File: src/rtl/uart_tx_arb_if.sv
// Byte handshake bundle between the requesters, the arbiter and the UART
// transmitter byte port. The slave modport is the arbiter's view.
interface uart_tx_arb_if #(
   parameter int NREQ = 2
);
   logic [NREQ-1:0]   req_valid;
   logic [8*NREQ-1:0] req_data;
   logic [NREQ-1:0]   req_last;
   logic [NREQ-1:0]   req_ready;
   logic              tx_valid;
   logic [7:0]        tx_data;
   logic              tx_ready;

   modport master (
      output req_valid, req_data, req_last, tx_ready,
      input  req_ready, tx_valid, tx_data
   );

   modport slave (
      input  req_valid, req_data, req_last, tx_ready,
      output req_ready, tx_valid, tx_data
   );
endinterface

File: src/rtl/uart_tx_arb.sv
// Packet-level round-robin arbiter sharing one UART TX byte port among NREQ
// requesters. A grant is held until the owner delivers a byte flagged last.
// Optional watchdog: define UART_ARB_TIMEOUT_EN to revoke a grant whose owner
// has been idle (req_valid low) for TIMEOUT cycles.
//
// state   | meaning
// --------+--------------------------------------------------------------
// S_IDLE  | no owner; pick next requester round-robin from last_grant+1
// S_GRANT | grant_id owns the transmitter; bytes pass through unregistered
module uart_tx_arb #(
   parameter int NREQ    = 2,
   parameter int TIMEOUT = 1024
) (
   input  logic          clk,
   input  logic          reset,
   uart_tx_arb_if.slave  bus,
   output logic          busy,
   output logic [1:0]    grant_id,
   output logic          timeout_flag
);
   typedef enum logic {S_IDLE, S_GRANT} state_t;

   state_t      state, state_nxt;
   logic [1:0]  last_grant;
   logic [1:0]  pick;
   logic [3:0]  valid_pad;
   logic [3:0]  last_pad;
   logic [31:0] data_pad;
   logic        any_req;
   logic        xfer;
   logic        last_beat;
   logic        revoke;

   // Widen request vectors to the 4-requester maximum so a 2-bit grant_id
   // always indexes cleanly whatever NREQ is.
   assign valid_pad = 4'(bus.req_valid);
   assign last_pad  = 4'(bus.req_last);
   assign data_pad  = 32'(bus.req_data);
   assign any_req   = |bus.req_valid;
   assign xfer      = bus.tx_valid & bus.tx_ready;
   assign last_beat = xfer & last_pad[grant_id];

   // Round-robin scan: first valid requester after last_grant, wrapping.
   always_comb begin : pick_scan
      logic [1:0] idx;
      logic       found;
      pick  = '0;
      found = 1'b0;
      idx   = '0;
      for (int k = 1; k <= NREQ; k++) begin
         idx = 2'((int'(last_grant) + k) % NREQ);
         if (!found && valid_pad[idx]) begin
            pick  = idx;
            found = 1'b1;
         end
      end
   end

   // State register.
   always_ff @(posedge clk) begin
      if (reset) state <= S_IDLE;
      else       state <= state_nxt;
   end

   // Next-state logic; a last beat or a watchdog revoke ends the grant.
   always_comb begin
      state_nxt = state;
      case (state)
         S_IDLE:  if (any_req) state_nxt = S_GRANT;
         S_GRANT: if (last_beat || revoke) state_nxt = S_IDLE;
         default: state_nxt = S_IDLE;
      endcase
   end

   // Outputs: combinational pass-through of the owner's byte, zero data when idle.
   always_comb begin
      busy          = (state == S_GRANT);
      bus.tx_valid  = 1'b0;
      bus.tx_data   = '0;
      bus.req_ready = '0;
      if (state == S_GRANT) begin
         bus.tx_valid = valid_pad[grant_id];
         if (valid_pad[grant_id]) bus.tx_data = data_pad[{grant_id, 3'b000} +: 8];
         for (int i = 0; i < NREQ; i++) begin
            bus.req_ready[i] = (grant_id == 2'(i)) & bus.tx_ready;
         end
      end
   end

   // Grant bookkeeping: latch the winner on grant, remember it on release.
   always_ff @(posedge clk) begin
      if (reset) begin
         grant_id   <= '0;
         last_grant <= 2'(NREQ - 1);
      end else if (state == S_IDLE && any_req) begin
         grant_id <= pick;
      end else if (state == S_GRANT && (last_beat || revoke)) begin
         last_grant <= grant_id;
      end
   end

`ifdef UART_ARB_TIMEOUT_EN
   localparam int CNT_W = (TIMEOUT > 1) ? $clog2(TIMEOUT) : 1;

   logic [CNT_W-1:0] idle_cnt;
   logic             stalled;

   // Owner idle; a stalled tx_ready with valid high never counts.
   assign stalled = (state == S_GRANT) && !valid_pad[grant_id];
   // Stalled implies no transfer, so a last beat always wins over revoke.
   assign revoke  = stalled && (idle_cnt == CNT_W'(TIMEOUT - 1));

   // Watchdog counter and sticky revoke flag.
   always_ff @(posedge clk) begin
      if (reset) begin
         idle_cnt     <= '0;
         timeout_flag <= 1'b0;
      end else begin
         if (!stalled || revoke) idle_cnt <= '0;
         else                    idle_cnt <= idle_cnt + 1'b1;
         if (revoke) timeout_flag <= 1'b1;
      end
   end
`else
   logic unused_timeout;

   assign unused_timeout = ^TIMEOUT;
   assign revoke         = 1'b0;
   assign timeout_flag   = 1'b0;
`endif
endmodule

File: src/flat_wrapper.sv
// flat-port wrapper written by rule: the top's interface ports become plain ports
module uart_tx_arb_flat 
#(
   parameter int NREQ    = 2,
   parameter int TIMEOUT = 1024
)
  (clk, reset, busy, grant_id, timeout_flag, bus_req_valid, bus_req_data, bus_req_last, bus_tx_ready, bus_req_ready, bus_tx_valid, bus_tx_data);
  uart_tx_arb_if #(.NREQ(NREQ)) bus_i ();
  input  logic clk;
  input  logic reset;
  output logic busy;
  output logic [1:0] grant_id;
  output logic timeout_flag;
  input wire logic [$bits(bus_i.req_valid)-1:0] bus_req_valid;
  input wire logic [$bits(bus_i.req_data)-1:0] bus_req_data;
  input wire logic [$bits(bus_i.req_last)-1:0] bus_req_last;
  input wire logic [$bits(bus_i.tx_ready)-1:0] bus_tx_ready;
  output wire logic [$bits(bus_i.req_ready)-1:0] bus_req_ready;
  output wire logic [$bits(bus_i.tx_valid)-1:0] bus_tx_valid;
  output wire logic [$bits(bus_i.tx_data)-1:0] bus_tx_data;
  assign bus_i.req_valid = bus_req_valid;
  assign bus_i.req_data = bus_req_data;
  assign bus_i.req_last = bus_req_last;
  assign bus_i.tx_ready = bus_tx_ready;
  assign bus_req_ready = bus_i.req_ready;
  assign bus_tx_valid = bus_i.tx_valid;
  assign bus_tx_data = bus_i.tx_data;
  uart_tx_arb #(.NREQ(NREQ), .TIMEOUT(TIMEOUT)) u_core (.clk(clk), .reset(reset), .bus(bus_i), .busy(busy), .grant_id(grant_id), .timeout_flag(timeout_flag));
endmodule
File: config.mk
export PLATFORM = asap7
export DESIGN_NAME = uart_tx_arb_flat
export DESIGN_NICKNAME = d
export VERILOG_FILES = /design/src/rtl/uart_tx_arb_if.sv /design/src/rtl/uart_tx_arb.sv /design/src/flat_wrapper.sv
export SDC_FILE = /design/constraint.sdc
export NUM_CORES = 1
export LEC_CHECK = 0
export BUFFER_PORTS_ARGS = -buffer_cell BUFx2_ASAP7_75t_R
export CORE_AREA = 1 1 5.1 5.3
export CORNER = BC
export CTS_CLUSTER_SIZE = 12
export DETAILED_ROUTE_END_ITERATION = 16
export DIE_AREA = 0 0 6.1 6.3
export GPL_ROUTABILITY_DRIVEN = 0
export PLACE_DENSITY = 0.83
export SLEW_MARGIN = 20
export SYNTH_ARGS = -nofsm -noshare
export SYNTH_HDL_FRONTEND = slang
export SYNTH_SLANG_ARGS = --single-unit
File: constraint.sdc
# times in ps, capacitances in fF
create_clock -name clk -period 265 [get_ports clk]
set_input_delay 26.5 -clock clk [delete_from_list [all_inputs] [get_ports clk]]
set_output_delay 26.5 -clock clk [all_outputs]
set_load 2 [all_outputs]
; Word level (Yosys, flattened, before mapping)
; Index checks and enable logic that the tools add are counted.
[word_totals]
elab_cells = 43
reg_bits = 4
inputBits = 23
output_inout_bits = 15
[op_classes]
shifts = 1
eq_ne = 1
bitwise = 8
addsub = 2
n_reduce_logical = 7
n_mux = 18
n_lt_le_gt_ge = 3
[ops]
columns = operator, n
row1 = indexed part select 32 x 6 -> 8 bit, 1
row2 = 2-to-1 mux 8 bit, 2
row3 = less-than comparator 2 x 3 -> 1 bit (second input constant), 3
row4 = binary-select mux 1 bit (select 2 bit), 4
row5 = 2-to-1 mux 1 bit, 8
row6 = 2-to-1 mux 2 bit, 3
row7 = AND 1 bit, 4
row8 = logical AND 1 bit, 3
row9 = adder 1 bit (second input constant), 2
row10 = AND 1 bit (first input constant), 2
row11 = == test 2 x 1 -> 1 bit (second input constant), 1
row12 = logical NOT 2 bit, 1
row13 = NOT 1 bit, 2
row14 = one-hot mux 1 bit (2 select lines), 1
row15 = AND reduction 2 bit, 1
row16 = OR reduction 2 bit, 1
row17 = logical NOT 1 bit, 1

; Logic depth before layout (Yosys ltp)
; Gate-level depths: netlist of run 1.
[depth]
depth_word = 8
depth_mapped = 5
depth_no_buf = 4

; Least setup slack after synthesis of run 1
; OpenSTA, ideal clock, no wires.
[synth_timing]
path_kind = reg2reg
from = register u_core.grant_id[0]
to = register u_core.last_grant[0]
arrival_ps = 131.7
required_time_ps = 250.0
stages_incl_launch_ff = 6
setup_time_ps = 15.0
slack_ps = 118.3
period_less_slack_ps = 146.7
path_buffers = 1
cell_sequence = DFFHQNx1 AND2x2 AO21x1 BUFx6f AND4x1 OA21x2
[synth_via]
elab_chain_len = 7
word_cells_on_any_way = 9
classes_between = mux (5) / bitwise (2) / reduce/logical (2)
[synth_rtl]
columns = item, line
row1 = "start, declared", uart_tx_arb.sv:18  ; output logic [1:0] grant_id,
row2 = "start signal, assigned", uart_tx_arb.sv:96  ; grant_id <= pick;
row3 = binary-select mux 1 bit (select 2 bit), uart_tx_arb.sv:82  ; bus.tx_valid = valid_pad[grant_id];
row4 = 2-to-1 mux 1 bit (implied by the code), uart_tx_arb.sv:82
row5 = 2-to-1 mux 1 bit, uart_tx_arb.sv:81  ; if (state == S_GRANT) begin
row6 = AND 1 bit, uart_tx_arb.sv:40  ; assign xfer = bus.tx_valid & bus.tx_ready;
row7 = AND 1 bit, uart_tx_arb.sv:41  ; assign last_beat = xfer & last_pad[grant_id];
row8 = logical AND 1 bit, uart_tx_arb.sv:97  ; end else if (state == S_GRANT && (last_beat || revoke)) begin
row9 = AND reduction 2 bit (no source line), --
row10 = "end signal, assigned", uart_tx_arb.sv:94  ; last_grant <= 2'(NREQ - 1);
row11 = "end signal, assigned", uart_tx_arb.sv:98  ; last_grant <= grant_id;
row12 = "end, declared", uart_tx_arb.sv:24  ; logic [1:0] last_grant;
; Parallel ways exist; a longest one is shown, timed or not. The select of a mux whose other input is x is not followed.
; A chain may end at the register's enable or synchronous reset.

; Final worst setup path of run 1
[layout_timing]
from = register u_core.grant_id[0]
to = output bus_tx_valid
[layout_via]
elab_chain_len = 3
[layout_rtl]
columns = item, line
row1 = binary-select mux 1 bit (select 2 bit), uart_tx_arb.sv:82
row2 = 2-to-1 mux 1 bit (implied by the code), uart_tx_arb.sv:82
row3 = 2-to-1 mux 1 bit, uart_tx_arb.sv:81
row4 = "end, declared", flat_wrapper.sv:19  ; output wire logic [$bits(bus_i.tx_valid)-1:0] bus_tx_valid;
; No other way between the ends. The select of a mux whose other input is x is not followed.

==> flow_metrics.tcl, run 1 <==
set metrics [dict create \
    synth_area_um2 5.69 \
    relSlewSlack_pct 78.9 \
    p_leak_nw 5.40 \
    skew_ps 0.654 \
    setup_slack_ps 40.5 \
    cts_max_level 1 \
    cts_max_path_buffers 2 \
    hold_viol_final 0 \
    fin_nets 116 \
    syn_avg_cell_area_um2 0.0980 \
    grt_max_degree 16 \
    drt_iter0_markers 14 \
    grt_pass1_vias 622 \
    via_per_inst 5.01 \
    whs_endpoint "u_core.busy" \
    groute.usage.overall_pct 5.10 \
    grt_pass1_wl_um 250 \
    post_cts_resized 0 \
    dpl.hpwl_um 136 \
    cts_sinks 3 \
    core_area_um2 16.4 \
    io_buffer_count 35 \
    ios 38 \
    p_per_area_mw_per_mm2 9660 \
    ff2ff_setup_slack_ps 74 \
    ctsHoldBuffers 0 \
    ir_drop_uv 1570 \
    wl_m4_um 26 \
    crit_required_ps 239 \
    crit_path_end_kind "output pin" \
    rsz0062_at_grt "no" \
    path_buf_inv 2 \
    crit_slowest_cell "DFFHQNx1" \
    fillCellCount 115 \
    drc 0 \
    ys_seq_area_share_pct 15.4 \
    critPathMaxStageDelay_ps 63 \
    seq_area_um2 0.875 \
    final_cell_mix "BUFx2 (39), AND2x2 (11), AO21x1 (10), AND3x1 (10), INVx1 (4)" \
    worstPathMaxFanout 15 \
    critical-path-top-delay-family "flip-flops" \
    insertion_delay_ps 25 \
    synth.top_cell.area_share_pct 16.9 \
    fmax_mhz 4450 \
    ys_types 17 \
    ctsRootBufferMaster "BUFx2" \
    wire_per_inst_um 1.29 \
    path_clk_slew_ps 7 \
    antenna_left 0 \
    ys_top_cells_by_area "AND2x2 (17%), AND3x1 (15%), AO21x1 (15%)" \
    area_growth_pct 57.2 \
    first_pass_iters 2 \
    hold_class "in2reg" \
    dieArea_um2 38.4 \
    cts_buffers 3 \
    start_kind "register" \
    drive_gt1_share_pct 59.8 \
    reg2reg_from "u_core.grant_id[0]" \
    dr_wl_m3_um 55 \
    cts_tree "built" \
    arrival_ps 198 \
    multi_input_area_um2 4.02 \
    period_minus_slack_ps 225 \
    die_h_um 6.30 \
    overflow 0 \
    routed_wl_um 157 \
    timing.final.crit_share_pct 84.7 \
    vias 611 \
    yosys.area.top_type "AND2x2" \
    postSynthCellCount 58 \
    antenna_cells 0 \
    post-cts-setup-buffers 0 \
    r2r-end "u_core.last_grant[0]" \
    start_util_pct 34.7 \
    layout_commonest_cell "BUFx2" \
    r2r_cells 4 \
    die_width_um 6.10 \
    fin_setup_tns_ps 0 \
    path_class "reg2out" \
    m2_length_um 63 \
    rows 15 \
    outcome "finished, final reports clean" \
    place_ws_ps 66.3 \
    drv_slew 0 \
    crit_chain "INVx2, AO21x1, AND2x2, BUFx2" \
    worst_pin_slew_ps 67.4 \
    worstHoldStart "reset" \
    whs_path_depth 2 \
    synth_warnings 1 \
    ys_ff_latch 3 \
    finalSetupViolations 0 \
    cap_violations 0 \
]
## cell families (layout without fill, tap and decap cells)
kind of cell / count (synthesis) / in the layout / share of synthesized area [%]
other: 1 / 2 / 0.769
buffers and inverters: 11 / 44 / 13.1
flip-flops: 3 / 3 / 15.4
AO/OA/AOI/OAI: 17 / 17 / 30.0
AND/OR/NAND/NOR: 26 / 26 / 40.8
## synthesized netlist by cell type (all sizes together)
cell and n:
TIELO 1, OA21 3, INV 5, DFFHQN 3, OR5 1, AND2 11
NOR2 1, AOI21 2, AND3 10, AOI211 1, AND4 1, BUF 6
AO21 10, NAND2 2, OA211 1
## report_power, final
part | leakage [nW] | internal (mW) | switching [mW]
clock network | 0.174 | 0.0197 | 0.00904
registers | 0.443 | 0.0184 | 0.00187
logic | 4.79 | 0.0209 | 0.0165
total | 5.40 | 0.0590 | 0.0274
## final cells by class
cell class / instances / area share [%]
Clock buffer: 4 / 3.26
Inverter: 5 / 2.61
Multi-Input combinational cell: 43 / 45.0
Sequential cell: 3 / 9.79
Tap cell: 30 / 9.79
Tie cell: 2 / 0.979
Timing Repair Buffer: 35 / 28.5
## per-layer routing
| layer | up-vias | track usage (%) | part of all wire, % |
|---|---|---|---|
| M3 | 51 | 7.97 | 35 |
| M2 | 287 | 11.3 | 40 |
| M5 | 0 | 3.92 | 7.0 |
| M6 | 0 | 0 | 0 |
| M4 | 12 | 2.29 | 17 |
| M1 | 261 | - | - |
| M7 | - | 0 | 0 |
## stage by stage
stage / power (mW) / util [%] / std cells / hold slack (ps) / instance area [µm²]
floorplan: 0.0468 / - / 59 / 21.8 / 5.73
global placement: 0.0578 / 52.7 / 118 / 35.4 / 8.65
detailed placement: 0.0582 / 52.7 / 118 / 35.3 / 8.65
CTS: 0.0868 / 54.5 / 122 / 8.56 / 8.94
global route: 0.0902 / 54.5 / 122 / 7.61 / 8.94
finish: 0.0864 / 54.5 / 122 / 8.70 / 8.94
## flip-flops by register name, indices dropped and copies added, names as in the netlist
name               cells
u_core.busy            1
u_core.grant_id        1
u_core.last_grant      1
## worst max path at each step
stage / startpoint / endpoint / slack, ps / cells after the start
floorplan: u_core.grant_id[0] / u_core.last_grant[0] / 118 / 5
global placement: u_core.grant_id[0] / bus_tx_valid / 70 / 4
detailed placement: u_core.grant_id[0] / bus_tx_valid / 66 / 4
CTS: u_core.grant_id[0] / bus_tx_valid / 40 / 4
global route: u_core.grant_id[0] / bus_tx_valid / 29 / 4
finish: u_core.grant_id[0] / bus_tx_valid / 40 / 4
No activity file was read; power rests on OpenSTA's default activity.
==> run 2, diff against run 1 <==
--- a/config.mk
+++ b/config.mk
@@ -5,14 +5,15 @@
 export SDC_FILE = /design/constraint.sdc
 export NUM_CORES = 1
 export LEC_CHECK = 0
+export ABC_AREA = 1
 export BUFFER_PORTS_ARGS = -buffer_cell BUFx2_ASAP7_75t_R
-export CORE_AREA = 1 1 5.1 5.3
+export CORE_MARGIN = 1
+export CORE_UTILIZATION = 35
 export CORNER = BC
 export CTS_CLUSTER_SIZE = 12
 export DETAILED_ROUTE_END_ITERATION = 16
-export DIE_AREA = 0 0 6.1 6.3
 export GPL_ROUTABILITY_DRIVEN = 0
-export PLACE_DENSITY = 0.83
+export PLACE_DENSITY = 0.86
 export SLEW_MARGIN = 20
 export SYNTH_ARGS = -nofsm -noshare
 export SYNTH_HDL_FRONTEND = slang
==> constraint.sdc (replaced) <==
# times in ps, capacitances in fF
create_clock -name clk -period 195 [get_ports clk]
set_input_delay 19.5 -clock clk [delete_from_list [all_inputs] [get_ports clk]]
set_output_delay 19.5 -clock clk [all_outputs]
set_load 2 [all_outputs]
==> flow_metrics.tcl, run 2 <==
set metrics [dict create \
    outcome "finished, final reports clean" \
    ys_types 18 \
    wl_m4_um 27 \
    postSynthCellCount 56 \
    synth.most_common_cell "AND2x2" \
    grt_pass1_wl_um 235 \
    insertion_delay_ps 25 \
    reg2reg_from "u_core.grant_id[0]" \
    crit_path_start "u_core.grant_id[0]" \
    fmax_mhz 5400 \
    groute.usage.overall_pct 5.14 \
    area_growth_pct 59.7 \
    cts_sinks 3 \
    cts_max_path_buffers 2 \
    period_minus_slack_ps 185 \
    syn_avg_cell_area_um2 0.106 \
    p_per_area_mw_per_mm2 12700 \
    rows 14 \
    die_h_um 6.12 \
    crit_end "bus_tx_data[1]" \
    ios 38 \
    yosys.area.top_type "AND2x2" \
    arrival_ps 166 \
    path_class "reg2out" \
    antenna_cells 0 \
    hold_class "in2reg" \
    drt_iter0_markers 8 \
    skew_ps 0.866 \
    ctsRootBufferMaster "BUFx2" \
    dieArea_um2 37.4 \
    worstHoldStart "reset" \
    io_buffer_count 35 \
    ys_ff_latch 3 \
    worst_pin_slew_ps 52.2 \
    ys_seq_area_share_pct 14.7 \
    rsz0062_at_grt "no" \
    cts_buffers 3 \
    holdWs_ps 4.61 \
    ir_drop_uv 2480 \
    synth.top_cell.area_share_pct 23.6 \
    cts_max_level 1 \
    routed_wl_um 147 \
    r2r-end "u_core.busy" \
    crit_path_end_kind "output pin" \
    m2_length_um 51 \
    ctsHoldBuffers 0 \
    drc 0 \
    synth_warnings 1 \
    via_per_inst 4.72 \
    dr_wl_m3_um 55 \
    vias 581 \
    fillCellCount 109 \
    ys.flop_type "DFFHQNx1" \
    p_leak_nw 6.30 \
    grt_pass1_vias 585 \
    overflow 0 \
    wire_per_inst_um 1.20 \
    cap_violations 0 \
    relSlewSlack_pct 83.7 \
    synth_common_cells "AND2x2 (16), AO21x1 (10), NAND2x1 (4)" \
    drive_gt1_share_pct 71.6 \
    fin_setup_tns_ps 0 \
    finalSetupViolations 0 \
    first_pass_iters 2 \
    cts_tree "built" \
    core_area_um2 15.3 \
    ff2ff_setup_slack_ps 36 \
    final_area_um2 9.48 \
    antenna_left 0 \
    final_cell_mix "BUFx2 (39), AND2x2 (16), AO21x1 (10), NAND2x1 (4), BUFx3 (4)" \
    fin_nets 119 \
    worstPathMaxFanout 9 \
    dpl.hpwl_um 133 \
    drv_slew 0 \
    grt_max_degree 13 \
    start_util_pct 38.8 \
    ys_top_cells_by_area "AND2x2 (24%), AO21x1 (15%), DFFHQNx1 (15%)" \
    whs_path_depth 2 \
    crit_required_ps 176 \
    r2r_cells 5 \
    path_clk_slew_ps 7 \
    hold_viol_final 0 \
    timing.final.crit_share_pct 95.0 \
    die_width_um 6.12 \
    synth_area_um2 5.93 \
    async_flop_share_pct 0 \
    postPlaceCellArea_um2 9.00 \
    power_uw 121 \
    layout_commonest_cell "BUFx2" \
    start_kind "register" \
]
-- run 2: cell count changes in the layout (fill, tap and decap cells not counted), moves of 3 or more --
| cell | delta |
|---|---|
| BUFx3 | +4 |
| AND3x1 | -8 |
| AND2x2 | +5 |
| OA21x2 | -3 |
-- run 2: worst min path at each step --
stage	endpoint	slack (ps)
floorplan	u_core.grant_id[0]	14
global placement	u_core.grant_id[0]	30
detailed placement	u_core.grant_id[0]	30
CTS	u_core.grant_id[0]	4
global route	u_core.grant_id[0]	3
finish	u_core.grant_id[0]	5
-- run 2: final cells by class --
class | instances | area, µm² | area share (%)
multi-input cells | 43 | 4.27 | 45.1
repair buffers | 39 | 2.90 | 30.6
flip-flops and latches | 3 | 0.889 | 9.38
well taps | 28 | 0.816 | 8.62
clock buffers | 4 | 0.292 | 3.08
inverters | 4 | 0.219 | 2.31
tie cells | 2 | 0.0875 | 0.923
-- run 2: report_power, final --
| part | switching [mW] | internal, mW |
|---|---|---|
| clock | 0.0123 | 0.0267 |
| sequential | 0.00240 | 0.0253 |
| combinational | 0.0234 | 0.0305 |
| total | 0.0380 | 0.0825 |
-- run 2: critical path, cell delays in order, from the launching register on --
cell and delay [ps]:
DFFHQNx2 56, BUFx3 23, AND2x2 16, AO21x1 15
AND2x2 14, BUFx2 15
-- run 2: metal layers --
metal	part of all wire [%]	GRT usage [%]	up-vias
M3	37	8.54	45
M4	18	2.95	16
M5	8.2	3.88	0
M6	0	0	0
M2	35	10.3	270
M7	0	0	-
M1	-	-	250
-- run 2: cells by family after synthesis --
| group | count (synthesis) | share of synthesized area [%] |
|---|---|---|
| other | 1 | 0.737 |
| buffers and inverters | 9 | 12.5 |
| flip-flops | 3 | 14.7 |
| AND/OR/NAND/NOR | 29 | 49.4 |
| AO/OA/AOI/OAI | 14 | 22.6 |
-- run 2: per-stage QoR --
step | cells | util, % | setup slack, ps
after floorplan | 57 | - | 54.4
after global placement | 117 | 58.8 | 28.0
after detailed placement | 117 | 58.8 | 26.9
after CTS | 121 | 60.8 | 4.69
after global routing | 123 | 61.9 | 5.06
final | 123 | 61.9 | 9.71
-- run 2: timing repair --
item,in CTS,in global routing
resized for setup,1,0
setup buffers,0,2
pin swaps,0,1
endpoints found under the setup margin,8,8
==> run 3, diff against run 2 <==
--- a/config.mk
+++ b/config.mk
@@ -7,13 +7,13 @@
 export LEC_CHECK = 0
 export ABC_AREA = 1
 export BUFFER_PORTS_ARGS = -buffer_cell BUFx2_ASAP7_75t_R
-export CORE_MARGIN = 1
-export CORE_UTILIZATION = 35
+export CORE_AREA = 1 1 5.1 5.3
 export CORNER = BC
 export CTS_CLUSTER_SIZE = 12
 export DETAILED_ROUTE_END_ITERATION = 16
+export DIE_AREA = 0 0 6.1 6.3
 export GPL_ROUTABILITY_DRIVEN = 0
-export PLACE_DENSITY = 0.86
+export PLACE_DENSITY = 0.85
 export SLEW_MARGIN = 20
 export SYNTH_ARGS = -nofsm -noshare
 export SYNTH_HDL_FRONTEND = slang
==> constraint.sdc (replaced) <==
# times in ps, capacitances in fF
create_clock -name clk -period 240 [get_ports clk]
set_input_delay 24 -clock clk [delete_from_list [all_inputs] [get_ports clk]]
set_output_delay 24 -clock clk [all_outputs]
set_load 2 [all_outputs]
==> flow_metrics.tcl, run 3 (synthesis gave the netlist of run 2 again) <==
set metrics [dict create \
    cap_violations 0 \
    drv_slew 0 \
    ir_drop_uv 1930 \
    place_ws_ps 52.9 \
    crit_path_start "u_core.grant_id[0]" \
    core_area_um2 16.4 \
    area_growth_pct 56.0 \
    ctsHoldBuffers 0 \
    post-cts-setup-buffers 0 \
    critPathMaxStageDelay_ps 66 \
    period_minus_slack_ps 214 \
    crit_required_ps 216 \
    ff2ff_setup_slack_ps 60 \
    p_per_area_mw_per_mm2 10400 \
    path_clk_slew_ps 7 \
    p_leak_nw 5.99 \
    insertion_delay_ps 25 \
    cts_max_level 1 \
    fin_setup_tns_ps 0 \
    wire_per_inst_um 1.19 \
    vias 570 \
    grt_max_degree 14 \
    hold_viol_final 0 \
    finalSetupViolations 0 \
    postPlaceCellArea_um2 8.97 \
    routed_wl_um 145 \
    seq_area_um2 0.875 \
    rsz0062_at_grt "no" \
    fillCellCount 110 \
    drt_iter0_markers 17 \
    io_buffer_count 35 \
    crit_cells 4 \
    start_kind "register" \
    critical-path-top-delay-family "flip-flops" \
    hold_class "in2reg" \
    antenna_cells 0 \
    arrival_ps 190 \
    path_class "reg2out" \
    dieArea_um2 38.4 \
    skew_ps 0.935 \
    cts_buffers 3 \
    die_width_um 6.10 \
    relSlewSlack_pct 74.4 \
    crit_chain "NAND2x1, AOI21x1, AND2x2, BUFx2" \
    groute.usage.overall_pct 4.75 \
    start_util_pct 36.2 \
    grt_pass1_vias 569 \
    outcome "finished, final reports clean" \
    ios 38 \
    timing.final.crit_share_pct 89.0 \
    dpl.hpwl_um 127 \
    setup_slack_ps 26.4 \
    via_per_inst 4.67 \
    first_pass_iters 2 \
    die_h_um 6.30 \
    ctsRootBufferMaster "BUFx2" \
    layout_commonest_cell "BUFx2" \
    final_area_um2 9.26 \
    r2r-end "u_core.busy" \
    drive_gt1_share_pct 69.6 \
    cts_sinks 3 \
    placed_cells 118 \
    worstPathMaxFanout 13 \
    r2r_cells 4 \
    path_buf_inv 1 \
    grt_pass1_wl_um 231 \
    multi_input_area_um2 4.27 \
    rows 15 \
    post_cts_resized 0 \
    fin_nets 116 \
    final_cell_mix "BUFx2 (39), AND2x2 (16), AO21x1 (10), NAND2x1 (4)" \
    cts_tree "built" \
    worst_pin_slew_ps 81.8 \
    crit_path_end_kind "output pin" \
    reg2reg_from "u_core.grant_id[0]" \
    fmax_mhz 4680 \
    crit_end "bus_tx_data[6]" \
    overflow 0 \
    drc 0 \
    antenna_left 0 \
    crit_slowest_cell "DFFHQNx1" \
    layout.cells.non_filler 122 \
    cts_max_path_buffers 2 \
]
run 3: changes by cell type in the layout (fill, tap and decap cells not counted):
cell,change
DFFHQNx1,+1
BUFx3,-3
DFFHQNx2,-1
run 3: worst min-delay path by stage:
stage                     slack, ps  cells after the start                  to   from
after global placement           34                      2  u_core.grant_id[0]  reset
final                             8                      2  u_core.grant_id[0]  reset
after floorplan                  19                      1  u_core.grant_id[0]  reset
after detailed placement         34                      2  u_core.grant_id[0]  reset
after global routing              7                      2  u_core.grant_id[0]  reset
after CTS                         8                      2  u_core.grant_id[0]  reset
run 3: area by class of cell:
class | instances | share of cell area [%]
clock buffers | 4 | 3.15
multi-input cells | 43 | 46.1
inverters | 4 | 2.36
repair buffers | 36 | 28.5
tie cells | 2 | 0.945
flip-flops and latches | 3 | 9.45
well taps | 30 | 9.45
run 3: power breakdown:
part           internal, mW  leakage, nW  total, mW  switching, mW
clock                0.0217        0.174     0.0316        0.00988
combinational        0.0234         5.37     0.0416         0.0182
sequential           0.0204        0.444     0.0229        0.00242
run 3: per-layer routing:
metal  share of wire (%)  track usage [%]  wire length (µm)  up-vias
M7                     0                0                 0        -
M3                    34             7.24                49       40
M2                    42             10.8                61      277
M1                     -                -                 -      244
M5                   5.5             3.26                 8        0
M6                     0                0                 0        0
M4                    17             2.52                25        9
run 3: stage by stage:
| step | power (mW) | utilization [%] | hold WS [ps] |
|---|---|---|---|
| after floorplan | 0.0519 | - | 18.7 |
| after global placement | 0.0646 | 54.7 | 34.0 |
| after detailed placement | 0.0650 | 54.7 | 34.5 |
| after CTS | 0.0970 | 56.4 | 7.53 |
| after global routing | 0.100 | 56.4 | 7.49 |
| final | 0.0961 | 56.4 | 7.90 |
